[src/rtl/par_serializer.sv]
// CH-lane DATA_W:1 serializer with a one-word holding register, idle-word underrun fill and a common word boundary.
// Optional define PAR_SER_BITSLIP_EN adds bitslip_i and per-word rotate-right by the registered slip count.
module par_serializer #(
   parameter int                DATA_W    = 10,
   parameter int                CH        = 3,
   parameter logic [DATA_W-1:0] IDLE_WORD = 10'h354
) (
   input  logic                 clk_i,
   input  logic                 a_rst_i,
   input  logic [CH*DATA_W-1:0] p_data_i,
   input  logic                 p_valid_i,
   output logic                 p_ready_o,
`ifdef PAR_SER_BITSLIP_EN
   input  logic                 bitslip_i,
`endif
   output logic [CH-1:0]        s_data_o,
   output logic                 word_start_o,
   output logic                 underrun_o,
   output logic [15:0]          underrun_cnt_o
);

   localparam int               CNT_W = $clog2(DATA_W);
   localparam logic [CNT_W-1:0] LAST  = CNT_W'(DATA_W - 1);

   logic [CNT_W-1:0]       bit_cnt_r;
   logic [CH*DATA_W-1:0]   sh_r;
   logic [CH*DATA_W-1:0]   hold_r;
   logic                   hold_v_r;
   logic                   idle_pend_r;
   logic                   load_s;
   logic                   xfer_s;
   logic                   underrun_s;
   logic [CH*DATA_W-1:0]   src_s;
   logic [CH*DATA_W-1:0]   load_word_s;

   assign load_s = (bit_cnt_r == LAST);
   assign xfer_s = p_valid_i && p_ready_o;

   // Select the word for the next boundary: held word, then bypass, then idle fill
   always_comb begin
      src_s      = {CH{IDLE_WORD}};
      underrun_s = 1'b0;
      if (hold_v_r) begin
         src_s = hold_r;
      end else if (xfer_s) begin
         src_s = p_data_i;
      end else begin
         src_s      = {CH{IDLE_WORD}};
         underrun_s = 1'b1;
      end
   end

`ifdef PAR_SER_BITSLIP_EN
   logic [CNT_W-1:0] slip_r;

   // Rotate every lane right by s so that bit[s] leaves first
   function automatic logic [CH*DATA_W-1:0] rotate_lanes(input logic [CH*DATA_W-1:0] w,
                                                          input logic [CNT_W-1:0]     s);
      logic [CH*DATA_W-1:0] r;
      int                   idx;
      r = w;
      for (int c = 0; c < CH; c++) begin
         for (int i = 0; i < DATA_W; i++) begin
            idx = i + int'(s);
            if (idx >= DATA_W) begin
               idx = idx - DATA_W;
            end else begin
               idx = idx;
            end
            r[c*DATA_W+i] = w[c*DATA_W+idx];
         end
      end
      return r;
   endfunction

   // Slip counter, modulo DATA_W
   always_ff @(posedge clk_i or posedge a_rst_i) begin
      if (a_rst_i) begin
         slip_r <= {CNT_W{1'b0}};
      end else if (bitslip_i) begin
         slip_r <= (slip_r == LAST) ? {CNT_W{1'b0}} : slip_r + CNT_W'(1);
      end
   end

   assign load_word_s = rotate_lanes(src_s, slip_r);
`else
   assign load_word_s = src_s;
`endif

   // Bit counter, shift lanes, holding register, handshake and underrun reporting
   always_ff @(posedge clk_i or posedge a_rst_i) begin
      if (a_rst_i) begin
         bit_cnt_r      <= LAST;
         sh_r           <= {(CH*DATA_W){1'b0}};
         hold_r         <= {(CH*DATA_W){1'b0}};
         hold_v_r       <= 1'b0;
         idle_pend_r    <= 1'b0;
         p_ready_o      <= 1'b1;
         s_data_o       <= {CH{1'b0}};
         word_start_o   <= 1'b0;
         underrun_o     <= 1'b0;
         underrun_cnt_o <= 16'h0000;
      end else begin
         for (int c = 0; c < CH; c++) begin
            s_data_o[c] <= sh_r[c*DATA_W];
         end
         word_start_o <= (bit_cnt_r == {CNT_W{1'b0}});
         // The idle pulse is reported on the edge that puts the idle word's bit 0 out
         underrun_o   <= idle_pend_r;
         if (idle_pend_r && (underrun_cnt_o != 16'hFFFF)) begin
            underrun_cnt_o <= underrun_cnt_o + 16'd1;
         end
         if (load_s) begin
            bit_cnt_r   <= {CNT_W{1'b0}};
            sh_r        <= load_word_s;
            hold_v_r    <= 1'b0;
            p_ready_o   <= 1'b1;
            idle_pend_r <= underrun_s;
         end else begin
            bit_cnt_r   <= bit_cnt_r + CNT_W'(1);
            idle_pend_r <= 1'b0;
            for (int c = 0; c < CH; c++) begin
               sh_r[c*DATA_W +: DATA_W] <= {1'b0, sh_r[c*DATA_W+1 +: DATA_W-1]};
            end
            if (xfer_s) begin
               hold_r    <= p_data_i;
               hold_v_r  <= 1'b1;
               p_ready_o <= 1'b0;
            end
         end
      end
   end

endmodule

[config.mk]
export PLATFORM = ihp-sg13g2
export DESIGN_NAME = par_serializer
export DESIGN_NICKNAME = d
export VERILOG_FILES = /design/src/rtl/par_serializer.sv
export SDC_FILE = /design/constraint.sdc
export NUM_CORES = 1
export LEC_CHECK = 0
export ABC_AREA = 1
export BUFFER_PORTS_ARGS = -buffer_cell sg13g2_buf_4
export CAP_MARGIN = 20
export CORE_MARGIN = 25
export CORE_UTILIZATION = 30
export DETAILED_ROUTE_END_ITERATION = 16
export PLACE_DENSITY = 0.55
export SETUP_SLACK_MARGIN = 0.15
export SLEW_MARGIN = 20
export SYNTH_ARGS = -nofsm -noshare
export SYNTH_HDL_FRONTEND = slang
export SYNTH_SLANG_ARGS = --single-unit
[constraint.sdc]
create_clock -name clk_i -period 3.8 [get_ports clk_i]
set_clock_uncertainty 0.2 [all_clocks]
set_input_delay 1.14 -clock clk_i [delete_from_list [all_inputs] [get_ports clk_i]]
set_output_delay 1.14 -clock clk_i [all_outputs]
set_load 0.005 [all_outputs]
==> impl_metrics.py, run 1 <==
metrics = {
    "outcome": {
        "status": "finished with violations",
        "violations": "max-fanout violations",
    },
    "die": {
        "chipWidth_um": 203,
        "start_util_pct": 30.5,
        "row_count": 40,
        "io_pins": 55,
        "core-area_mm2": 0.0230,
        "n_tap_cell": 0,
        "die_area_mm2": 0.0411,
        "die_h_um": 203,
    },
    "critical_path": {
        "worstPathRequired_ns": 3.78,
        "rrSetupSlack_ns": 1.26,
        "cp.arrival_ns": 2.52,
        "crit_fanout": 8,
        "r2r-start": "underrun_cnt_o[0]",
        "r2r_cells": 11,
        "critPathKind": "reg2reg",
        "worstSetupStartpoint": "underrun_cnt_o[0]",
        "start_kind": "flip-flop",
        "crit_end": "underrun_cnt_o[5]",
        "r2r_end": "underrun_cnt_o[5]",
        "end_kind": "flip-flop",
    },
    "routing": {
        "drt_iter0_drc": 84,
        "drcViolationCount": 0,
        "wl_per_cell_um": 25.1,
        "num_vias": 2793,
        "ant_nets": 0,
        "firstDrtPassIters": 4,
        "viasPerCell": 5.69,
        "wl_um": 12300,
    },
    "placement": {
        "placedInstanceArea_mm2": 0.00791,
        "portBuffers": 54,
        "place_congestion": 0.494,
        "place_hpwl_um": 9320,
    },
    "sta": {
        "whs_ns": 0.0822,
        "report.final.setup_viol": 0,
        "tightest_slew_ns": 0.652,
        "clock.fmax_mhz": 393,
        "fin_crit_sh_pct": 66.9,
        "finalMaxSlewViolations": 0,
        "maxSlewHeadroom_pct": 74.0,
        "fin_tns_setup_ns": 0,
        "rsz0062_at_grt": "no",
        "finalHoldViolations": 0,
        "drv_fanout": 1,
        "period_minus_slack_ns": 2.54,
    },
    "clock_tree": {
        "postCtsSetupRepairBufs": 0,
        "cts_root_buf": "buf_8",
        "clk_latency_ns": 0.30,
        "cts_buffer_depth": 2,
        "cts-htree-levels": 4,
        "cts.sinks": 88,
        "cts_tree": "done",
        "post_cts_resized": 0,
        "cts-buffers-inserted": 17,
        "path_clk_slew_ns": 0.03,
    },
    "synth": {
        "seq_area_frac_synth_pct": 61.5,
        "synth_nets": 424,
        "synth_area_per_cell_um2": 17.9,
        "ys_types": 21,
        "synth_cells": 391,
        "ys_warn_count": 1,
        "synth.most_common_cell": "dfrbpq_1",
        "synth_area_mm2": 0.00701,
        "synth.top_cell.area_share_pct": 61.5,
        "synth_top_area_cell": "dfrbpq_1",
        "synth_seq_cells": 88,
        "synthFlopType": "dfrbpq_1",
        "synth_area_leaders": "dfrbpq_1 (62%), nand2_1 (5.1%), o21ai_1 (4.4%)",
        "synth.top_cells.by_count": "dfrbpq_1 (88), nand2_1 (49), inv_1 (46)",
    },
    "grt": {
        "grt_pass1_wl_um": 19600,
        "grtUsageTotal_pct": 4.14,
        "grt_max_degree": 17,
        "grt_overflow": 0,
        "grt_pass1_vias": 3019,
        "antenna_found_initial": 0,
    },
    "final_layout": {
        "nets": 518,
        "final_area_mm2": 0.00875,
        "diodes": 0,
        "multiInputGateArea_mm2": 0.00228,
        "seq_area_mm2": 0.00431,
        "post-route-util_pct": 38.0,
        "layout-drive-gt1-share_pct": 17.5,
        "area_growth_syn_to_layout_pct": 24.8,
        "n_fill_cell": 1438,
    },
    "hold_path": {
        "hold_depth": 2,
        "min_path_type": "reg2reg",
        "hp-start": "sh_r[13]",
    },
    "power_and_ir_drop": {
        "p_leak_uw": 0.948,
        "power_density_mw_per_mm2": 274,
        "total_power_uw": 2390,
        "peakVddDrop_mv": 6.65,
    },
    "run": {
        "cap_viol_max_count": 0,
    },
}
layout make-up:
| type | instances | share of cell area [%] |
|---|---|---|
| Sequential cell | 88 | 49.3 |
| Clock inverter | 8 | 0.498 |
| Multi-Input combinational cell | 236 | 26.0 |
| Timing Repair Buffer | 96 | 12.8 |
| Clock buffer | 17 | 8.57 |
| Inverter | 46 | 2.86 |
critical path: stages, from the launching register on:
cell and delay [ns]:
dfrbpq_1 0.25, nand2_2 0.10, nor3_2 0.17, nand4_1 0.25, nor3_2 0.18, nand3_1 0.22, nor3_2 0.18, nand3_1 0.30
nand2_2 0.17, buf_1 0.26, nand2_2 0.08, nand2_1 0.05
stage by stage:
stage / std cells / worst slack (ns)
after floorplan: 391 / 0.731
after global placement: 463 / 1.14
after detailed placement: 463 / 1.10
after CTS: 491 / 1.21
after global routing: 491 / 0.995
final: 491 / 1.26
flip-flops by register name, indices dropped and copies added, names as in the netlist:
signal	count
idle_pend_r	1
p_ready_o	1
bit_cnt_r	4
word_start_o	1
sh_r	30
underrun_cnt_o	16
underrun_o	1
hold_r	30
s_data_o	3
hold_v_r	1
metal layers:
layer / global-route usage, % / vias to the layer above / wire, µm
Metal1: - / 1545 / -
Metal2: 9.75 / 1238 / 6410
Metal3: 7.08 / 10 / 5880
Metal4: 0 / 0 / 34
Metal5: 0 / - / 0
how the worst min path moves through the flow:
stage | end | slack, ns
global route | sh_r[16] | 0.08
global placement | s_data_o[1] | -0.02
floorplan | s_data_o[0] | -0.02
CTS | sh_r[0] | 0.08
finish | sh_r[12] | 0.08
detailed placement | s_data_o[1] | -0.02
power by group:
part	total, µW	internal (µW)	switching [µW]
clock	924	636	288
combinational	119	69.4	49.5
sequential	1350	1330	22.7
total	2390	2030	360
layout by cell type, fill, tap and decap left out:
cell type      count
nand3_1           30
nand2_2           12
nor2_1            20
buf_8              1
xnor2_1            6
mux2_1            15
nor2b_1            5
nor3_1             3
buf_1             39
dfrbpq_1          88
nor3_2             3
nand4_1            1
buf_16            16
dlygate4sd3_1      3
a22oi_1           15
o21ai_1           34
nor4_1             2
nand2_1           49
buf_4             54
nand2b_1          14
xor2_1             3
inv_1             54
a21oi_1           24
what timing repair did:
action / in CTS / in global routing
hold buffers: 3 / 0
setup endpoints to repair: 0 / 0
endpoints found under the hold margin: 3 / 0
cell families after synthesis:
logic type | share of synthesized area [%]
buffers and inverters | 6.01
and+or+nand+nor | 16.9
DFF | 61.5
xor gates and xnor gates | 1.86
AOI/OAI and AO/OA | 9.83
muxes | 3.88
No activity file was read; power rests on OpenSTA's default activity.
==> run 2, diff against run 1 <==
Settings changed: PLACE_DENSITY 0.55 to 0.57.
Clock period 3.8 ns to 2.32 ns, I/O delays scaled along.
==> run 2 against run 1 <==
  * The flow still finishes with violations (max-fanout violations)
  * Combinational power is 69% higher
  * Via count is 5.4% higher
  * Maximum frequency is 22% higher
  * Final cell count is 5.5% higher
  * Setup slack worse by 1.0 ns
  * Flip-flop and latch count stayed put
  * Worst hold slack worse by 0.031 ns
  * First-iteration DRC count is 58% higher
  * Power is 64% higher
  * Critical path type unchanged
  * Critical endpoint unchanged
==> impl_metrics.py, run 2 (same netlist as run 1, synthesis figures left out) <==
metrics = {
    "final_layout": {
        "n_fill_cell": 1444,
        "final_cell_mix": "dfrbpq_1 (86), buf_1 (59), buf_4 (54)",
        "nets": 545,
        "top_regs": "hold_r: 30 flops, sh_r: 30 flops, underrun_cnt_o: 16 flops",
        "diodes": 0,
        "layout-drive-gt1-share_pct": 18.5,
        "layout_commonest_cell": "dfrbpq_1",
        "area_growth_syn_to_layout_pct": 28.1,
    },
    "grt": {
        "grt_overflow": 0,
        "grt_max_degree": 17,
        "antenna_found_initial": 0,
        "grt_pass1_vias": 3061,
        "grt_pass1_wl_um": 19600,
        "grtUsageTotal_pct": 4.13,
    },
    "sta": {
        "clock.fmax_mhz": 481,
        "fin_crit_sh_pct": 89.6,
        "rsz0062_at_grt": "no",
        "whs_ns": 0.0516,
        "report.final.setup_viol": 0,
        "maxSlewHeadroom_pct": 84.4,
        "period_minus_slack_ns": 2.08,
        "drv_fanout": 1,
        "finalMaxSlewViolations": 0,
        "tightest_slew_ns": 0.391,
        "finalHoldViolations": 0,
        "fin_tns_setup_ns": 0,
    },
    "clock_tree": {
        "path_clk_slew_ns": 0.03,
        "cts_tree": "done",
        "cts.sinks": 88,
        "cts-htree-levels": 4,
        "cts_root_buf": "buf_8",
        "clk_latency_ns": 0.30,
        "cts_buffer_depth": 2,
        "cts-buffers-inserted": 17,
    },
    "hold_path": {
        "min_path_type": "reg2reg",
    },
    "placement": {
        "place_hpwl_um": 9250,
        "place_congestion": 0.503,
        "portBuffers": 54,
    },
    "critical_path": {
        "end_kind": "flip-flop",
        "worstPathRequired_ns": 2.30,
        "crit_fanout": 8,
        "start_kind": "flip-flop",
        "cp.arrival_ns": 2.06,
        "critPathKind": "reg2reg",
    },
    "die": {
        "io_pins": 55,
        "die_area_mm2": 0.0411,
        "die_h_um": 203,
        "chipWidth_um": 203,
        "start_util_pct": 30.5,
        "row_count": 40,
        "n_tap_cell": 0,
        "core-area_mm2": 0.0230,
    },
    "routing": {
        "ant_nets": 0,
        "viasPerCell": 5.68,
        "firstDrtPassIters": 4,
        "drcViolationCount": 0,
        "drt_iter0_drc": 133,
        "wl_per_cell_um": 24.1,
        "wl_um": 12500,
        "num_vias": 2943,
    },
    "power_and_ir_drop": {
        "peakVddDrop_mv": 6.64,
        "power_density_mw_per_mm2": 438,
        "p_leak_uw": 0.933,
    },
    "run": {
        "cap_viol_max_count": 0,
    },
    "outcome": {
        "status": "finished with violations",
        "violations": "max-fanout violations",
    },
}
==> run 2: timing repair <==
item	in CTS	in global routing
gates resized for setup	0	5
hold endpoints to repair	3	0
setup endpoints to repair	8	14
pin swaps	1	7
setup buffers	1	14
hold buffers	3	0
cloned	0	0
==> run 2: per-stage QoR <==
stage	utilization (%)	instance area, µm²	cells	total power [µW]	setup slack [ns]
floorplan	-	7010	391	2330	0.412
global route	39.0	8980	518	4040	0.0878
finish	39.0	8980	518	3930	0.241
CTS	38.5	8860	504	3950	0.167
global placement	34.8	8010	475	2420	0.198
detailed placement	34.8	8010	475	2420	0.110
==> run 2: power breakdown <==
part / switching (µW) / internal, µW
Sequential: 37.8 / 2180
Combinational: 84.0 / 117
Clock: 472 / 1040
==> run 2: worst max-delay path, stage by stage, from the launching register on <==
cell,delay (ns)
dfrbpq_1,0.23
nand2_2,0.09
nor3_2,0.17
nand4_1,0.12
buf_2,0.11
nor3_2,0.14
nand3_1,0.20
nor3_2,0.17
nand3_1,0.15
buf_2,0.13
buf_2,0.13
nand3_1,0.06
nand2_1,0.06
==> run 2: final cells by class <==
cell class	instances	area [µm²]	area share, %
clock buffer	17	749	8.35
clock inverter	8	43.5	0.485
sequential	88	4310	48.1
multi-input combinational	236	2280	25.4
timing repair buffer	123	1340	14.9
inverter	46	252	2.81
==> run 2: worst paths after layout <==
check / from / endpoint / slack [ns] / cells past startpoint
setup / recovery: underrun_cnt_o[1] / underrun_cnt_o[5] / 0.24 / 12
hold / removal: idle_pend_r / underrun_o / 0.05 / 0
setup reg to reg: underrun_cnt_o[1] / underrun_cnt_o[5] / 0.24 / 12
hold reg to reg: idle_pend_r / underrun_o / 0.05 / 0
max in group asynchronous: a_rst_i / hold_r[27] / 0.94 / 4
min in group asynchronous: a_rst_i / hold_r[0] / 0.46 / 2
==> run 2: metal layers <==
layer / wire length, µm / global-route usage, % / share of wire [%]
Metal4: 114 / 0 / 0.91
Metal5: 0 / 0 / 0
Metal3: 5970 / 7.14 / 48
Metal2: 6400 / 9.62 / 51
==> run 3, diff against run 2 <==
Settings changed: CORE_UTILIZATION 30 to 50, PLACE_DENSITY 0.57 to 0.83, SLEW_MARGIN 20 to 30.
==> run 3 against run 2 <==
  * The flow still finishes with violations (max-fanout violations)
  * Sequential power is essentially flat
  * Worst hold slack lost 0.050 ns
  * Power shrank 16%
  * Setup slack gained 0.070 ns
  * First-iteration DRC count grew 29%
  * Die area shrank 31%
  * Sequential share of layout area grew 2.8 points
  * Maximum frequency grew 3.5%
  * Cell area shrank 5.7%
  * Utilization grew 24 points
  * Critical path type unchanged
  * Critical endpoint is now underrun_cnt_o[0]
  * Largest cell class unchanged
==> impl_metrics.py, run 3 (same netlist as run 1, synthesis figures left out) <==
metrics = {
    "outcome": {
        "status": "finished with violations",
        "violations": "max-fanout violations",
    },
    "run": {
        "cap_viol_max_count": 0,
    },
    "routing": {
        "firstDrtPassIters": 4,
        "drcViolationCount": 0,
        "wl_per_cell_um": 23.3,
        "wl_um": 11700,
        "wl_metal4_um": 182,
        "ant_nets": 0,
        "viasPerCell": 5.83,
        "num_vias": 2915,
        "routed-wl-metal3_um": 5160,
        "drt_iter0_drc": 171,
        "wl_metal2_um": 6330,
    },
    "critical_path": {
        "start_kind": "flip-flop",
        "critPathSlowestCell": "dfrbpq_1",
        "cp.arrival_ns": 2.02,
        "crit_chain": "nand2_2 -> nor3_2 -> nand4_1 -> nor3_2 -> nand3_1 -> nor3_2 -> nand3_1 -> nand2_2 -> buf_8 -> nand2_2 -> nand2_1",
        "critPathBufInv": 1,
        "max_stage_delay_ns": 0.26,
        "crit_fanout": 8,
        "crit_family": "simple AND/OR/NAND/NOR gates",
        "worstPathRequired_ns": 2.33,
        "end_kind": "flip-flop",
        "critPathKind": "reg2reg",
    },
    "sta": {
        "finalHoldViolations": 0,
        "clock.fmax_mhz": 498,
        "maxSlewHeadroom_pct": 90.7,
        "drv_fanout": 1,
        "period_minus_slack_ns": 2.01,
        "fin_tns_setup_ns": 0,
        "fin_crit_sh_pct": 86.6,
        "rsz0062_at_grt": "no",
        "finalMaxSlewViolations": 0,
        "tightest_slew_ns": 0.234,
        "report.final.setup_viol": 0,
    },
    "clock_tree": {
        "cts-buffers-inserted": 17,
        "cts_tree": "done",
        "cts.sinks": 88,
        "cts_root_buf": "buf_4",
        "cts_buffer_depth": 2,
        "clk_latency_ns": 0.34,
        "postCtsSetupRepairBufs": 0,
        "cts-htree-levels": 4,
        "path_clk_slew_ns": 0.03,
    },
    "power_and_ir_drop": {
        "peakVddDrop_mv": 3.88,
        "power_density_mw_per_mm2": 390,
        "p_leak_uw": 0.362,
        "total_power_uw": 3310,
    },
    "grt": {
        "grt_max_degree": 17,
        "use_metal4_pct": 0,
        "grt_pass1_vias": 2984,
        "grt_util_metal2_pct": 15.1,
        "metal3_usage_pct": 9.07,
        "antenna_found_initial": 0,
        "grt_overflow": 0,
        "grt_busiest_layer": "Metal2",
        "grt_pass1_wl_um": 19100,
        "grtUsageTotal_pct": 5.86,
    },
    "final_layout": {
        "final_cell_mix": "dfrbpq_1 (88), buf_4 (55), inv_1 (53)",
        "layout-drive-gt1-share_pct": 18.0,
        "area_growth_syn_to_layout_pct": 20.8,
        "top_regs": "hold_r: 30 flops, sh_r: 30 flops, underrun_cnt_o: 16 flops",
        "diodes": 0,
        "nets": 527,
        "layout_commonest_cell": "dfrbpq_1",
        "stdcell_count": 500,
    },
    "die": {
        "chipWidth_um": 168,
        "n_tap_cell": 0,
        "die_h_um": 168,
        "row_count": 30,
        "die_area_mm2": 0.0284,
        "core-area_mm2": 0.0133,
        "io_pins": 55,
        "start_util_pct": 52.6,
    },
    "hold_path": {
        "min_path_type": "reg2reg",
    },
    "placement": {
        "place_congestion": 0.518,
        "dpl.cell_count": 473,
        "place_hpwl_um": 8900,
        "portBuffers": 54,
    },
}
==> run 3: changes by cell type in the layout (fill, tap and decap cells not counted) <==
cell,change
buf_16,-16
buf_2,-4
buf_8,+15
buf_4,+1
dlygate4sd3_1,-1
dfrbpq_1,+2
buf_1,-13
dfrbpq_2,-2
==> run 3: routing by layer <==
layer,share of wire [%],vias up
Metal1,-,1569
Metal5,0,-
Metal4,1.6,0
Metal3,44,38
Metal2,54,1308
==> run 3: final timing paths <==
path	startpoint	to	slack, ns	cells past startpoint
worst min register to register	sh_r[0]	s_data_o[0]	0.002	0
min in group asynchronous	a_rst_i	bit_cnt_r[2]	0.41	2
worst min-delay path	sh_r[0]	s_data_o[0]	0.002	0
worst max register to register	underrun_cnt_o[0]	underrun_cnt_o[0]	0.31	11
max in group asynchronous	a_rst_i	sh_r[21]	1.02	4
worst max-delay path	underrun_cnt_o[0]	underrun_cnt_o[0]	0.31	11
==> run 3: through the flow <==
| stage | hold slack, ns | setup slack [ns] | util (%) | cell area, µm² |
|---|---|---|---|---|
| finish | 0.00189 | 0.311 | 63.5 | 8470 |
| global route | 0.0110 | 0.167 | 63.5 | 8470 |
| CTS | 0.00306 | 0.321 | 63.5 | 8470 |
| detailed placement | -0.0158 | 0.366 | 60.0 | 8000 |
| global placement | -0.0154 | 0.397 | 60.0 | 8000 |
| floorplan | -0.0164 | 0.412 | - | 7010 |
==> run 3: final cells by class <==
class                      instances  area (µm²)
clock buffer                      17         392
clock inverter                     8        43.5
fill                             656        4870
inverter                          46         252
multi-input combinational        236        2280
sequential                        88        4310
timing repair buffer             105        1190
==> run 3: timing repair <==
item	4_1_cts	5_1_grt
gates resized for setup	0	0
hold endpoints to repair	2	0
hold buffers	2	0
==> run 3: where the power goes <==
part           internal (µW)  switching, µW
registers               2170           41.2
clock network            530            369
logic                    112           83.2
total                   2810            493
